[config.mk]
export PLATFORM = asap7
export DESIGN_NAME = uart_rx_fsm
export DESIGN_NICKNAME = d
export VERILOG_FILES = /design/src/rtl/uart_pkg.sv /design/src/rtl/uart_rx_sync.sv /design/src/rtl/uart_rx_fsm.sv
export SDC_FILE = /design/constraint.sdc
export NUM_CORES = 1
export LEC_CHECK = 0
export ABC_AREA = 1
export BUFFER_PORTS_ARGS = -buffer_cell BUFx3_ASAP7_75t_R
export CORE_MARGIN = 1.2
export CORE_UTILIZATION = 58
export CORNER = TC
export CTS_CLUSTER_DIAMETER = 20
export CTS_CLUSTER_SIZE = 40
export DETAILED_ROUTE_END_ITERATION = 8
export PLACE_DENSITY = 0.89
export SLEW_MARGIN = 20
export SYNTH_ARGS = -nofsm -noshare
export SYNTH_HDL_FRONTEND = slang
export SYNTH_SLANG_ARGS = --single-unit
[constraint.sdc]
# times in ps, capacitances in fF
create_clock -name clk -period 560 [get_ports clk]
set_clock_uncertainty 15 [all_clocks]
set_input_delay 112 -clock clk [delete_from_list [all_inputs] [get_ports clk]]
set_output_delay 112 -clock clk [all_outputs]
set_load 2 [all_outputs]
[src/rtl/uart_pkg.sv]
// Shared UART frame format and receiver state encoding, used by both the RX and TX sides.
package uart_pkg;

  localparam int DEFAULT_DATA_BITS  = 8;
  localparam int DEFAULT_OVERSAMPLE = 16;

  typedef enum logic [1:0] {
    IDLE  = 2'd0,
    START = 2'd1,
    DATA  = 2'd2,
    STOP  = 2'd3
  } rx_state_t;

endpackage

[src/rtl/uart_rx_sync.sv]
// Metastability synchronizer for the asynchronous rx line plus a registered falling-edge flag.
module uart_rx_sync #(
  parameter int SYNC_STAGES = 2
) (
  input  logic clk,
  input  logic arst_n,
  input  logic rx,
  output logic rx_s,
  output logic fall
);

  logic [SYNC_STAGES-1:0] chain;

  // fall is computed from the value rx_s is about to take, so it lines up with rx_s itself
  always_ff @(posedge clk or negedge arst_n) begin
    if (!arst_n) begin
      chain <= '1;
      fall  <= 1'b0;
    end else begin
      chain <= {chain[SYNC_STAGES-2:0], rx};
      fall  <= chain[SYNC_STAGES-1] & ~chain[SYNC_STAGES-2];
    end
  end

  assign rx_s = chain[SYNC_STAGES-1];

endmodule

[src/rtl/uart_rx_fsm.sv]
// 8N1 UART receiver: 16x oversampled, centre-of-bit sampling, one-cycle valid/framing-error pulses.
module uart_rx_fsm
  import uart_pkg::*;
#(
  parameter int DATA_BITS   = DEFAULT_DATA_BITS,
  parameter int OVERSAMPLE  = DEFAULT_OVERSAMPLE,
  parameter int SYNC_STAGES = 2
) (
  input  logic                 clk,
  input  logic                 arst_n,
  input  logic                 rx_en,
  input  logic                 bclk,
  input  logic                 rx,
  output logic [DATA_BITS-1:0] rx_data,
  output logic                 rx_valid,
  output logic                 frame_err,
  output logic                 busy
);

  localparam int TICK_W = $clog2(OVERSAMPLE);
  localparam int BIT_W  = $clog2(DATA_BITS);
  localparam logic [TICK_W-1:0] HALF_TICK = TICK_W'(OVERSAMPLE / 2 - 1);
  localparam logic [TICK_W-1:0] LAST_TICK = TICK_W'(OVERSAMPLE - 1);
  localparam logic [BIT_W-1:0]  LAST_BIT  = BIT_W'(DATA_BITS - 1);

  rx_state_t state, state_n;
  logic [TICK_W-1:0]    tick, tick_n;
  logic [BIT_W-1:0]     bit_cnt, bit_cnt_n;
  logic [DATA_BITS-1:0] shift_reg, shift_n, data_n;
  logic                 valid_n, ferr_n;
  logic                 rx_s, fall;

  uart_rx_sync #(
    .SYNC_STAGES(SYNC_STAGES)
  ) u_sync (
    .clk   (clk),
    .arst_n(arst_n),
    .rx    (rx),
    .rx_s  (rx_s),
    .fall  (fall)
  );

  always_ff @(posedge clk or negedge arst_n) begin
    if (!arst_n) begin
      state     <= IDLE;
      tick      <= '0;
      bit_cnt   <= '0;
      shift_reg <= '0;
      rx_data   <= '0;
      rx_valid  <= 1'b0;
      frame_err <= 1'b0;
    end else begin
      state     <= state_n;
      tick      <= tick_n;
      bit_cnt   <= bit_cnt_n;
      shift_reg <= shift_n;
      rx_data   <= data_n;
      rx_valid  <= valid_n;
      frame_err <= ferr_n;
    end
  end

  // A bclk coinciding with the start edge is deliberately ignored: IDLE never advances tick
  always_comb begin
    state_n   = state;
    tick_n    = tick;
    bit_cnt_n = bit_cnt;
    shift_n   = shift_reg;
    data_n    = rx_data;
    valid_n   = 1'b0;
    ferr_n    = 1'b0;

    if (state != IDLE && !rx_en) begin
      state_n   = IDLE;
      tick_n    = '0;
      bit_cnt_n = '0;
    end else begin
      case (state)
        IDLE: begin
          tick_n    = '0;
          bit_cnt_n = '0;
          if (rx_en && fall) state_n = START;
        end
        START: begin
          if (bclk) begin
            if (tick == HALF_TICK) begin
              tick_n  = '0;
              state_n = rx_s ? IDLE : DATA;
            end else begin
              tick_n = tick + 1'b1;
            end
          end
        end
        DATA: begin
          if (bclk) begin
            if (tick == LAST_TICK) begin
              tick_n  = '0;
              shift_n = {rx_s, shift_reg[DATA_BITS-1:1]};
              if (bit_cnt == LAST_BIT) begin
                bit_cnt_n = '0;
                state_n   = STOP;
              end else begin
                bit_cnt_n = bit_cnt + 1'b1;
              end
            end else begin
              tick_n = tick + 1'b1;
            end
          end
        end
        STOP: begin
          if (bclk) begin
            if (tick == LAST_TICK) begin
              tick_n  = '0;
              state_n = IDLE;
              if (rx_s) begin
                data_n  = shift_reg;
                valid_n = 1'b1;
              end else begin
                ferr_n = 1'b1;
              end
            end else begin
              tick_n = tick + 1'b1;
            end
          end
        end
        default: state_n = IDLE;
      endcase
    end
  end

  assign busy = (state != IDLE);

endmodule
==> results of run 1 <==
-- cell usage in the layout (no fill, tap or decap), drive strengths merged --
cell / n
AND2: 3
AND3: 6
AND4: 2
AO21: 10
AOI21: 4
AOI211: 1
BUF: 21
DFFASRHQN: 30
INV: 32
NAND2: 21
NAND3: 13
NOR2: 22
NOR3: 1
OA21: 1
OA211: 1
OAI21: 14
OR2: 1
TIEHI: 30
XNOR2: 1
-- where the power goes --
part / internal (W) / switching (W)
clock: 0.0000158 / 0.0000205
sequential: 0.0000474 / 0.00000803
combinational: 0.0000179 / 0.0000333
-- metal layers --
metal,track usage [%],vias to the layer above
M1,-,584
M2,13.29,769
M3,11.66,79
M4,2.941,13
M5,1.478,0
M6,0,0
M7,0,-
-- worst max-delay path by stage --
stage | startpoint | endpoint | slack (ps) | depth (start not counted)
final | state[1] | busy | 218 | 2
after global routing | state[1] | busy | 210 | 2
after global placement | rx_en | rx_data[3] | 234 | 6
after CTS | state[1] | busy | 218 | 2
after floorplan | rx_en | rx_data[0] | 255 | 7
after detailed placement | rx_en | rx_data[4] | 230 | 6
-- synth_stat cells --
cell type,instances
OA211x2,1
BUFx2,3
OA21x2,1
BUFx6f,1
DFFASRHQNx1,30
NOR3x1,1
OAI21x1,14
NAND2x2,2
INVx1,28
BUFx3,4
XNOR2x2,1
NAND3x1,13
AND4x1,2
AO21x1,10
AND2x2,3
TIEHIx1,1
AND3x1,6
NOR2x2,2
INVx2,3
NOR2x1,20
OR2x2,1
AOI211x1,1
NAND2x1,19
AOI21x1,4
-- layout make-up --
type | count | area share, %
clock buffer | 6 | 1.913
multi-input combinational | 101 | 38.47
clock inverter | 1 | 0.2585
timing repair buffer | 15 | 4.654
inverter | 31 | 4.964
tap | 46 | 4.757
sequential | 30 | 40.33
tie | 30 | 4.654
-- stage by stage --
step | instances | hold WS [ps] | util (%) | instance area (um2) | worst slack, ps
floorplan | 200 | 34.39 | - | 25.65 | 255.4
global placement | 253 | 36.12 | 69.13 | 27.59 | 233.7
detailed placement | 253 | 35.35 | 69.13 | 27.59 | 229.8
CTS | 260 | 34.77 | 70.66 | 28.20 | 218.0
global route | 260 | 37.78 | 70.66 | 28.20 | 210.1
finish | 260 | 34.70 | 70.66 | 28.20 | 217.8
-- worst max-delay path, stage by stage, from the launching register on --
cell	delay [ps]
DFFASRHQNx1	96
NAND2x1	41
BUFx3	28
-- cell families (layout without fill, tap and decap cells) --
group,Yosys count,in the layout
flip-flops,30,30
other,1,30
AND/OR/NAND/NOR,69,69
XOR/XNOR,1,1
buffers and inverters,39,53
AO/OA/AOI/OAI,31,31
==> results.json, run 1 <==
{
  "syn_avg_cell_area_um2": 0.1426,
  "ys_warn_count": 1,
  "track_usage_pct": 5.989,
  "status": "finished clean",
  "hp-start": "u_sync.chain[0]",
  "p_leak_nw": 19.01,
  "die-height_um": 8.883,
  "synth_xor_area_share_pct": 0.6579,
  "ys_types": 24,
  "synth_cells": 171,
  "critical_path_class": "flip-flop to output port",
  "cts_setup_buffers": 0,
  "tritoncts": "done",
  "synth.area.top_cells": "DFFASRHQNx1 (47%), NAND3x1 (8.6%), NOR2x1 (7.2%)",
  "grt_overflow": 0,
  "hp-class": "flip-flop to flip-flop",
  "critPathLaunchType": "flip-flop",
  "cts_max_level": 2,
  "maxSlewViolCount": 0,
  "cts.clk_slew.worst_paths_ps": 28,
  "routed-wl-m4_um": 35,
  "dr_total_vias": 1445,
  "drtIter0Drc": 49,
  "rows": 23,
  "cts_sinks": 30,
  "multiInputGateArea_um2": 10.85,
  "die_w_um": 8.883,
  "core_area_um2": 39.91,
  "rrSetupSlack_ps": 255,
  "tightest_slew_ps": 110.9,
  "setup_viol": 0,
  "ir_worst_vdd_v": 0.001409,
  "r2r_cells": 6,
  "holdPathEnd": "u_sync.chain[1]",
  "layout.nets": 219,
  "rsz0062_at_grt": "false",
  "synth_compound_area_share_pct": 13.82,
  "tns_ps": 0,
  "relSlewSlack_pct": 65.35,
  "grt_pass1_wl_um": 597,
  "synth_fa_ha_area_share_pct": 0,
  "drc": 0,
  "arrival_ps": 215,
  "whs_path_depth": 1,
  "vias_per_cell": 5.558,
  "highest_layer": "M5",
  "ant_nets": 0,
  "finalCriticalPeriod_ps": 342.3,
  "grt_pass1_vias": 1342,
  "hold_violations": 0,
  "period_share_pct": 61.12,
  "syn_area_um2": 24.38,
  "yosys.area_share.simple_pct": 30.02,
  "wl_per_cell_um": 1.304,
  "reg2reg_from": "tick[0]",
  "cts_buffers": 5,
  "wl_um": 339,
  "m2_length_um": 126,
  "synth_comb_area_leader": "simple AND/OR/NAND/NOR gates",
  "post-dp-hpwl_um": 263,
  "finalPower_w": 0.0001429,
  "start_util_pct": 61.09,
  "ios": 16,
  "synth_top_area_share_pct": 46.65,
  "seq_area_frac_synth_pct": 46.65,
  "drv_cap": 0,
  "grt_max_degree": 31,
  "area_delta_synth_final_pct": 15.67,
  "die_area_um2": 78.91,
  "cts_resized": 0,
  "clkLatencyLatePin_ps": 49,
  "ys_ff_latch": 30,
  "drive_above_1_share_pct": 16.82,
  "endpoint_kind": "output port",
  "io_buffer_count": 15,
  "max_freq_mhz": 2922,
  "synth_top_area_cell": "DFFASRHQNx1",
  "critPathMaxFanout": 7,
  "seq_area_um2": 11.37,
  "cts_hold_buf": 0,
  "n_antenna_cell": 0,
  "crit_required_ps": 433,
  "cts_buffer_depth": 2,
  "clk_root_buffer_cell": "BUFx2",
  "first_pass_iters": 2,
  "fillerInstances": 221,
  "rr_endpoint": "shift_reg[0]",
  "place_congestion": 0.4838,
  "routed-wl-m3_um": 169,
  "power_density_nw_per_um2": 5068
}
No activity file was read; power rests on OpenSTA's default activity.
==> run 2, diff against run 1 <==
ABC_AREA = 0   (was 1)
clock period = 340 ps   (was 560 ps; I/O delays follow)
==> run 2 against run 1 <==
Die area decreased by 10%. Global-route usage increased by 0.10 points. Routed wire length decreased by 8.8%. Worst hold slack got worse by 27 ps. Non-clock buffer count increased by 3. Final area decreased by 11%. Largest cell class unchanged. Area after synthesis decreased by 14%. Flip-flop and latch count unchanged.
==> results.json, run 2 <==
{
  "grt_pass1_wl_um": 538,
  "period_share_pct": 86.74,
  "endpoint_kind": "output port",
  "tightest_slew_ps": 91.52,
  "cts_max_level": 2,
  "final_cell_mix": "DFFASRHQNx1 (30), TIEHIx1 (30), INVx1 (18)",
  "crit_required_ps": 257,
  "drtIter0Drc": 47,
  "ys_ff_latch": 30,
  "synth_flop_cell": "DFFASRHQNx1",
  "cts_buffers": 5,
  "seq_power_share_pct": 43.0,
  "ant_nets": 0,
  "layoutNonFillerInstCount": 221,
  "ys_top_cells_by_count": "DFFASRHQNx1 (30), INVx1 (18), OA21x2 (13), AND3x1 (12), NAND2x1 (10)",
  "synth_top_area_share_pct": 54.28,
  "async_flop_share_pct": 100.0,
  "intPower_w": 0.0001284,
  "clk_root_buffer_cell": "BUFx2",
  "ir_worst_vdd_v": 0.003837,
  "critical_path_class": "flip-flop to output port",
  "status": "finished clean",
  "cts_setup_buffers": 0,
  "area_delta_synth_final_pct": 19.35,
  "die-height_um": 8.410,
  "ys_types": 30,
  "dr_total_vias": 1344,
  "path_cells": "NAND2x2 -> BUFx3",
  "clkLatencyLatePin_ps": 49,
  "start_util_pct": 62.21,
  "place_inst": 214,
  "wl_um": 309,
  "drv_cap": 0,
  "vias_per_cell": 6.081,
  "max_freq_mhz": 3391,
  "clock_power_share_pct": 28.0,
  "grt_max_degree": 31,
  "post-dp-hpwl_um": 226.9,
  "io_buffer_count": 15,
  "p_leak_nw": 17.68,
  "power_density_nw_per_um2": 8061,
  "slowest_stage": "DFFASRHQNx1",
  "synth_cells": 131,
  "critPathLaunchType": "flip-flop",
  "syn_avg_cell_area_um2": 0.1599,
  "yosysMostFrequentCell": "DFFASRHQNx1",
  "rows": 21,
  "place_congestion": 0.4941,
  "hold_violations": 0,
  "power.switching_w": 0.00007315,
  "finalPower_w": 0.0002016,
  "tns_ps": 0,
  "n_antenna_cell": 0,
  "worst_path_largest_cell_delay_ps": 93,
  "first_pass_iters": 2,
  "relSlewSlack_pct": 71.40,
  "synth.area.top_cells": "DFFASRHQNx1 (54%), OA21x2 (6.3%), AND3x1 (5.0%)",
  "ys_warn_count": 1,
  "syn_area_um2": 20.95,
  "wl_per_cell_um": 1.398,
  "track_usage_pct": 6.092,
  "core_area_um2": 33.68,
  "synth_top_area_cell": "DFFASRHQNx1",
  "combPwrFrac_pct": 29.0,
  "grt_overflow": 0,
  "setup_viol": 0,
  "arrival_ps": 212,
  "ios": 16,
  "die_area_um2": 70.73,
  "critPathMaxFanout": 9,
  "p_sw_share_pct": 36.29,
  "rsz0062_at_grt": "false",
  "cts.clk_slew.worst_paths_ps": 27,
  "tritoncts": "done",
  "cts_buffer_depth": 2,
  "grt_pass1_vias": 1202,
  "hp-class": "input pin to async pin",
  "drive_above_1_share_pct": 26.82,
  "maxSlewViolCount": 0,
  "cts_sinks": 30,
  "drc": 0,
  "layout.nets": 185,
  "die_w_um": 8.410,
  "seq_area_frac_synth_pct": 54.28,
  "finalCriticalPeriod_ps": 294.9
}
==> run 2: path summary, 6_finish.rpt <==
check / to / depth (start not counted) / start / slack [ps]
worst max-delay path: busy / 2 / state[0] / 45
worst min-delay path: rx_data[3] / 1 / arst_n / 8
worst max register to register: bit_cnt[2] / 5 / tick[0] / 50
worst min register to register: u_sync.chain[1] / 1 / u_sync.chain[0] / 33
max in group asynchronous: u_sync.chain[0] / 1 / arst_n / 248
min in group clk: u_sync.chain[0] / 2 / rx / 17
==> run 2: cell families (layout without fill, tap and decap cells) <==
group           count (synthesis)  count (layout)  synth area share (%)
compound gates                 32              32                 17.05
flops                          30              30                 54.28
buf+inv                        24              43                 6.611
other cells                     1              30                0.2088
simple gates                   42              42                 20.32
xor+xnor                        2               2                 1.531
==> run 2: layout make-up <==
class,count,area (um2)
tap,42,1.225
inverter,19,0.8456
sequential,30,11.37
multi-input combinational,76,8.150
tie,30,1.312
fill,174,8.675
timing repair buffer,18,1.560
clock buffer,6,0.5395
==> run 2: per-layer routing <==
layer  wire [um]  GRT usage, %  vias up
M3           156         11.29       80
M4            32         3.160       12
M1             -             -      509
M2           108         13.38      743
M7             0             0        -
M6             0             0        0
M5            11         2.427        0
==> run 2: worst max-delay path, delay by kind of cell, from the launching register on <==
| family | cells | cell delay (ps) |
|---|---|---|
| buffers and inverters | 1 | 28 |
| and+or+nand+nor | 1 | 40 |
| DFF | 1 | 93 |
==> run 2: per-stage QoR <==
step	hold slack [ps]	worst slack (ps)	area [um2]	util (%)
floorplan	26.33	70.73	22.22	-
global placement	35.48	60.01	24.39	72.42
detailed placement	36.53	50.65	24.39	72.42
CTS	9.529	45.02	25.00	74.24
global route	7.842	37.78	25.00	74.24
finish	8.101	45.08	25.00	74.24
==> run 2: repair_timing <==
item,CTS,global route
hold buffers,1,0
resized for setup,0,0
hold endpoints to repair,1,0
==> run 2: power by group through the flow <==
stage               Combinational, W   Clock, W  Sequential (W)
global placement           0.0000571          0       0.0000887
finish                     0.0000585  0.0000564       0.0000867
CTS                        0.0000583  0.0000574       0.0000867
global route               0.0000616  0.0000608       0.0000871
detailed placement         0.0000579          0       0.0000891
floorplan                  0.0000538          0       0.0000862
==> run 3, diff against run 2 <==
CORE_UTILIZATION = 52   (was 58)
PLACE_DENSITY = 0.85   (was 0.89)
clock period = 265 ps   (was 340 ps; I/O delays follow)
==> run 3 against run 2 <==
The run now ends with negative setup slack unresolved. Sequential share of layout area is 4.0 points lower. Worst setup slack worse by 49 ps. Die area is 8.2% higher. Clock-buffer cell count is 1 higher. Via count is 12% higher. Flip-flop and latch count stayed put. Final cell count is 11% higher. Global-route usage is 0.13 points higher. Core utilization is 0.61 points lower. Register-to-register slack worse by 54 ps. Combinational power is 85% higher.
==> results.json, run 3 (synthesized netlist as in run 2, its figures left out) <==
{
  "final_cell_mix": "BUFx3 (32), DFFASRHQNx1 (30), TIEHIx1 (30)",
  "layout.nets": 206,
  "cts_max_level": 2,
  "crit_cells": 6,
  "grt_util_m4_pct": 3.461,
  "start_util_pct": 56.31,
  "first_pass_iters": 2,
  "path_cells": "NAND2x2 -> BUFx3 -> OR3x1 -> AO32x1 -> OA21x2 -> AO221x2",
  "multiInputGateArea_um2": 8.150,
  "setup_viol": 1,
  "fin_area_um2": 27.40,
  "drive_above_1_share_pct": 35.15,
  "vias_per_cell": 6.126,
  "rsz0062_at_grt": "true",
  "core_area_um2": 37.21,
  "die_area_um2": 76.51,
  "worst_slack_ps": -3.508,
  "drc": 0,
  "hold_violations": 0,
  "layout_commonest_cell": "BUFx3",
  "critical_path_class": "flip-flop to flip-flop",
  "clk_root_buffer_cell": "BUFx2",
  "ant_nets": 0,
  "status": "finished with violations",
  "period_share_pct": 101.3,
  "seq_area_um2": 11.37,
  "cts.clk_slew.worst_paths_ps": 31,
  "arrival_ps": 305,
  "cp_top_family": "compound AO/OA/AOI/OAI gates",
  "m3_usage_pct": 11.87,
  "grt_pass1_wl_um": 611,
  "grt.busiest_layer": "M2",
  "die_w_um": 8.747,
  "drv_cap": 0,
  "wl_um": 395,
  "ios": 16,
  "drtIter0Drc": 23,
  "wl_per_cell_um": 1.606,
  "io_buffer_count": 15,
  "tritoncts": "done",
  "maxSlewViolCount": 0,
  "die-height_um": 8.747,
  "hp-class": "input pin to flip-flop",
  "cts_buffers": 5,
  "clkLatencyLatePin_ps": 53,
  "path_buf_inv": 1,
  "relSlewSlack_pct": 71.88,
  "grt_max_degree": 31,
  "place_inst": 225,
  "p_leak_nw": 22.19,
  "fillerInstances": 174,
  "layoutNonFillerInstCount": 246,
  "track_usage_pct": 6.224,
  "area_delta_synth_final_pct": 30.76,
  "r2r_cells": 6,
  "critPathLaunchType": "flip-flop",
  "crit_required_ps": 301,
  "cts_sinks": 30,
  "slowest_stage": "DFFASRHQNx1",
  "max_freq_mhz": 3724,
  "hold_slack_ps": 4.469,
  "rows": 22,
  "place_congestion": 0.5133,
  "dr_total_vias": 1507,
  "tightest_slew_ps": 89.97,
  "finalPower_w": 0.0003146,
  "whs_path_depth": 2,
  "endpoint_kind": "flip-flop",
  "critPathMaxFanout": 5,
  "finalCriticalPeriod_ps": 268.5,
  "failed_checks": "negative setup slack",
  "cts_buffer_depth": 2,
  "power_density_nw_per_um2": 11480,
  "post-dp-hpwl_um": 265.8,
  "worst_path_largest_cell_delay_ps": 83,
  "dpl_cell_area_um2": 25.30,
  "grt_use_m2_pct": 13.39,
  "grt_overflow": 0,
  "grt_pass1_vias": 1368,
  "n_antenna_cell": 0,
  "ir_worst_vdd_v": 0.003872
}
-- run 3: worst paths after layout --
check                                 from  slack, ps               to
setup / recovery                  state[0]         -4         state[1]
hold / removal                       rx_en          4          tick[2]
setup reg to reg                  state[0]         -4         state[1]
hold reg to reg            u_sync.chain[0]         37  u_sync.chain[1]
max in group asynchronous           arst_n        180  u_sync.chain[0]
min in group asynchronous           arst_n          6          tick[2]
-- run 3: report_power, final --
group | total, W | switching [W] | internal (W)
logic | 0.000108 | 0.0000531 | 0.0000552
clock network | 0.0000979 | 0.0000487 | 0.0000491
registers | 0.000108 | 0.00000901 | 0.0000995
-- run 3: timing repair --
item / CTS / global route
hold buffers: 3 / 0
resized for setup: 1 / 2
setup buffers: 3 / 7
hold endpoints to repair: 29 / 0
endpoints found under the setup margin: 9 / 11
pin swaps: 1 / 6
-- run 3: metal layers --
| metal | routed length, um | vias to the layer above |
|---|---|---|
| M1 | - | 553 |
| M5 | 8 | 0 |
| M2 | 146 | 849 |
| M6 | 0 | 0 |
| M3 | 205 | 96 |
| M4 | 35 | 9 |
| M7 | 0 | - |
-- run 3: area by class of cell --
type	count	area share, %
Clock buffer	7	2.714
Inverter	19	3.087
Timing Repair Buffer	39	13.15
Sequential cell	30	41.51
Tie cell	30	4.790
Tap cell	44	4.683
Clock inverter	1	0.3193
Multi-Input combinational cell	76	29.75
-- run 3: through the flow --
step / util [%] / setup TNS (ps) / setup WS, ps
floorplan: - / 0 / 0.3619
global placement: 67.99 / 0 / 10.17
detailed placement: 67.99 / 0 / 1.546
CTS: 71.67 / -0.6522 / -0.6522
global route: 73.63 / -13.22 / -7.489
finish: 73.63 / -3.508 / -3.508
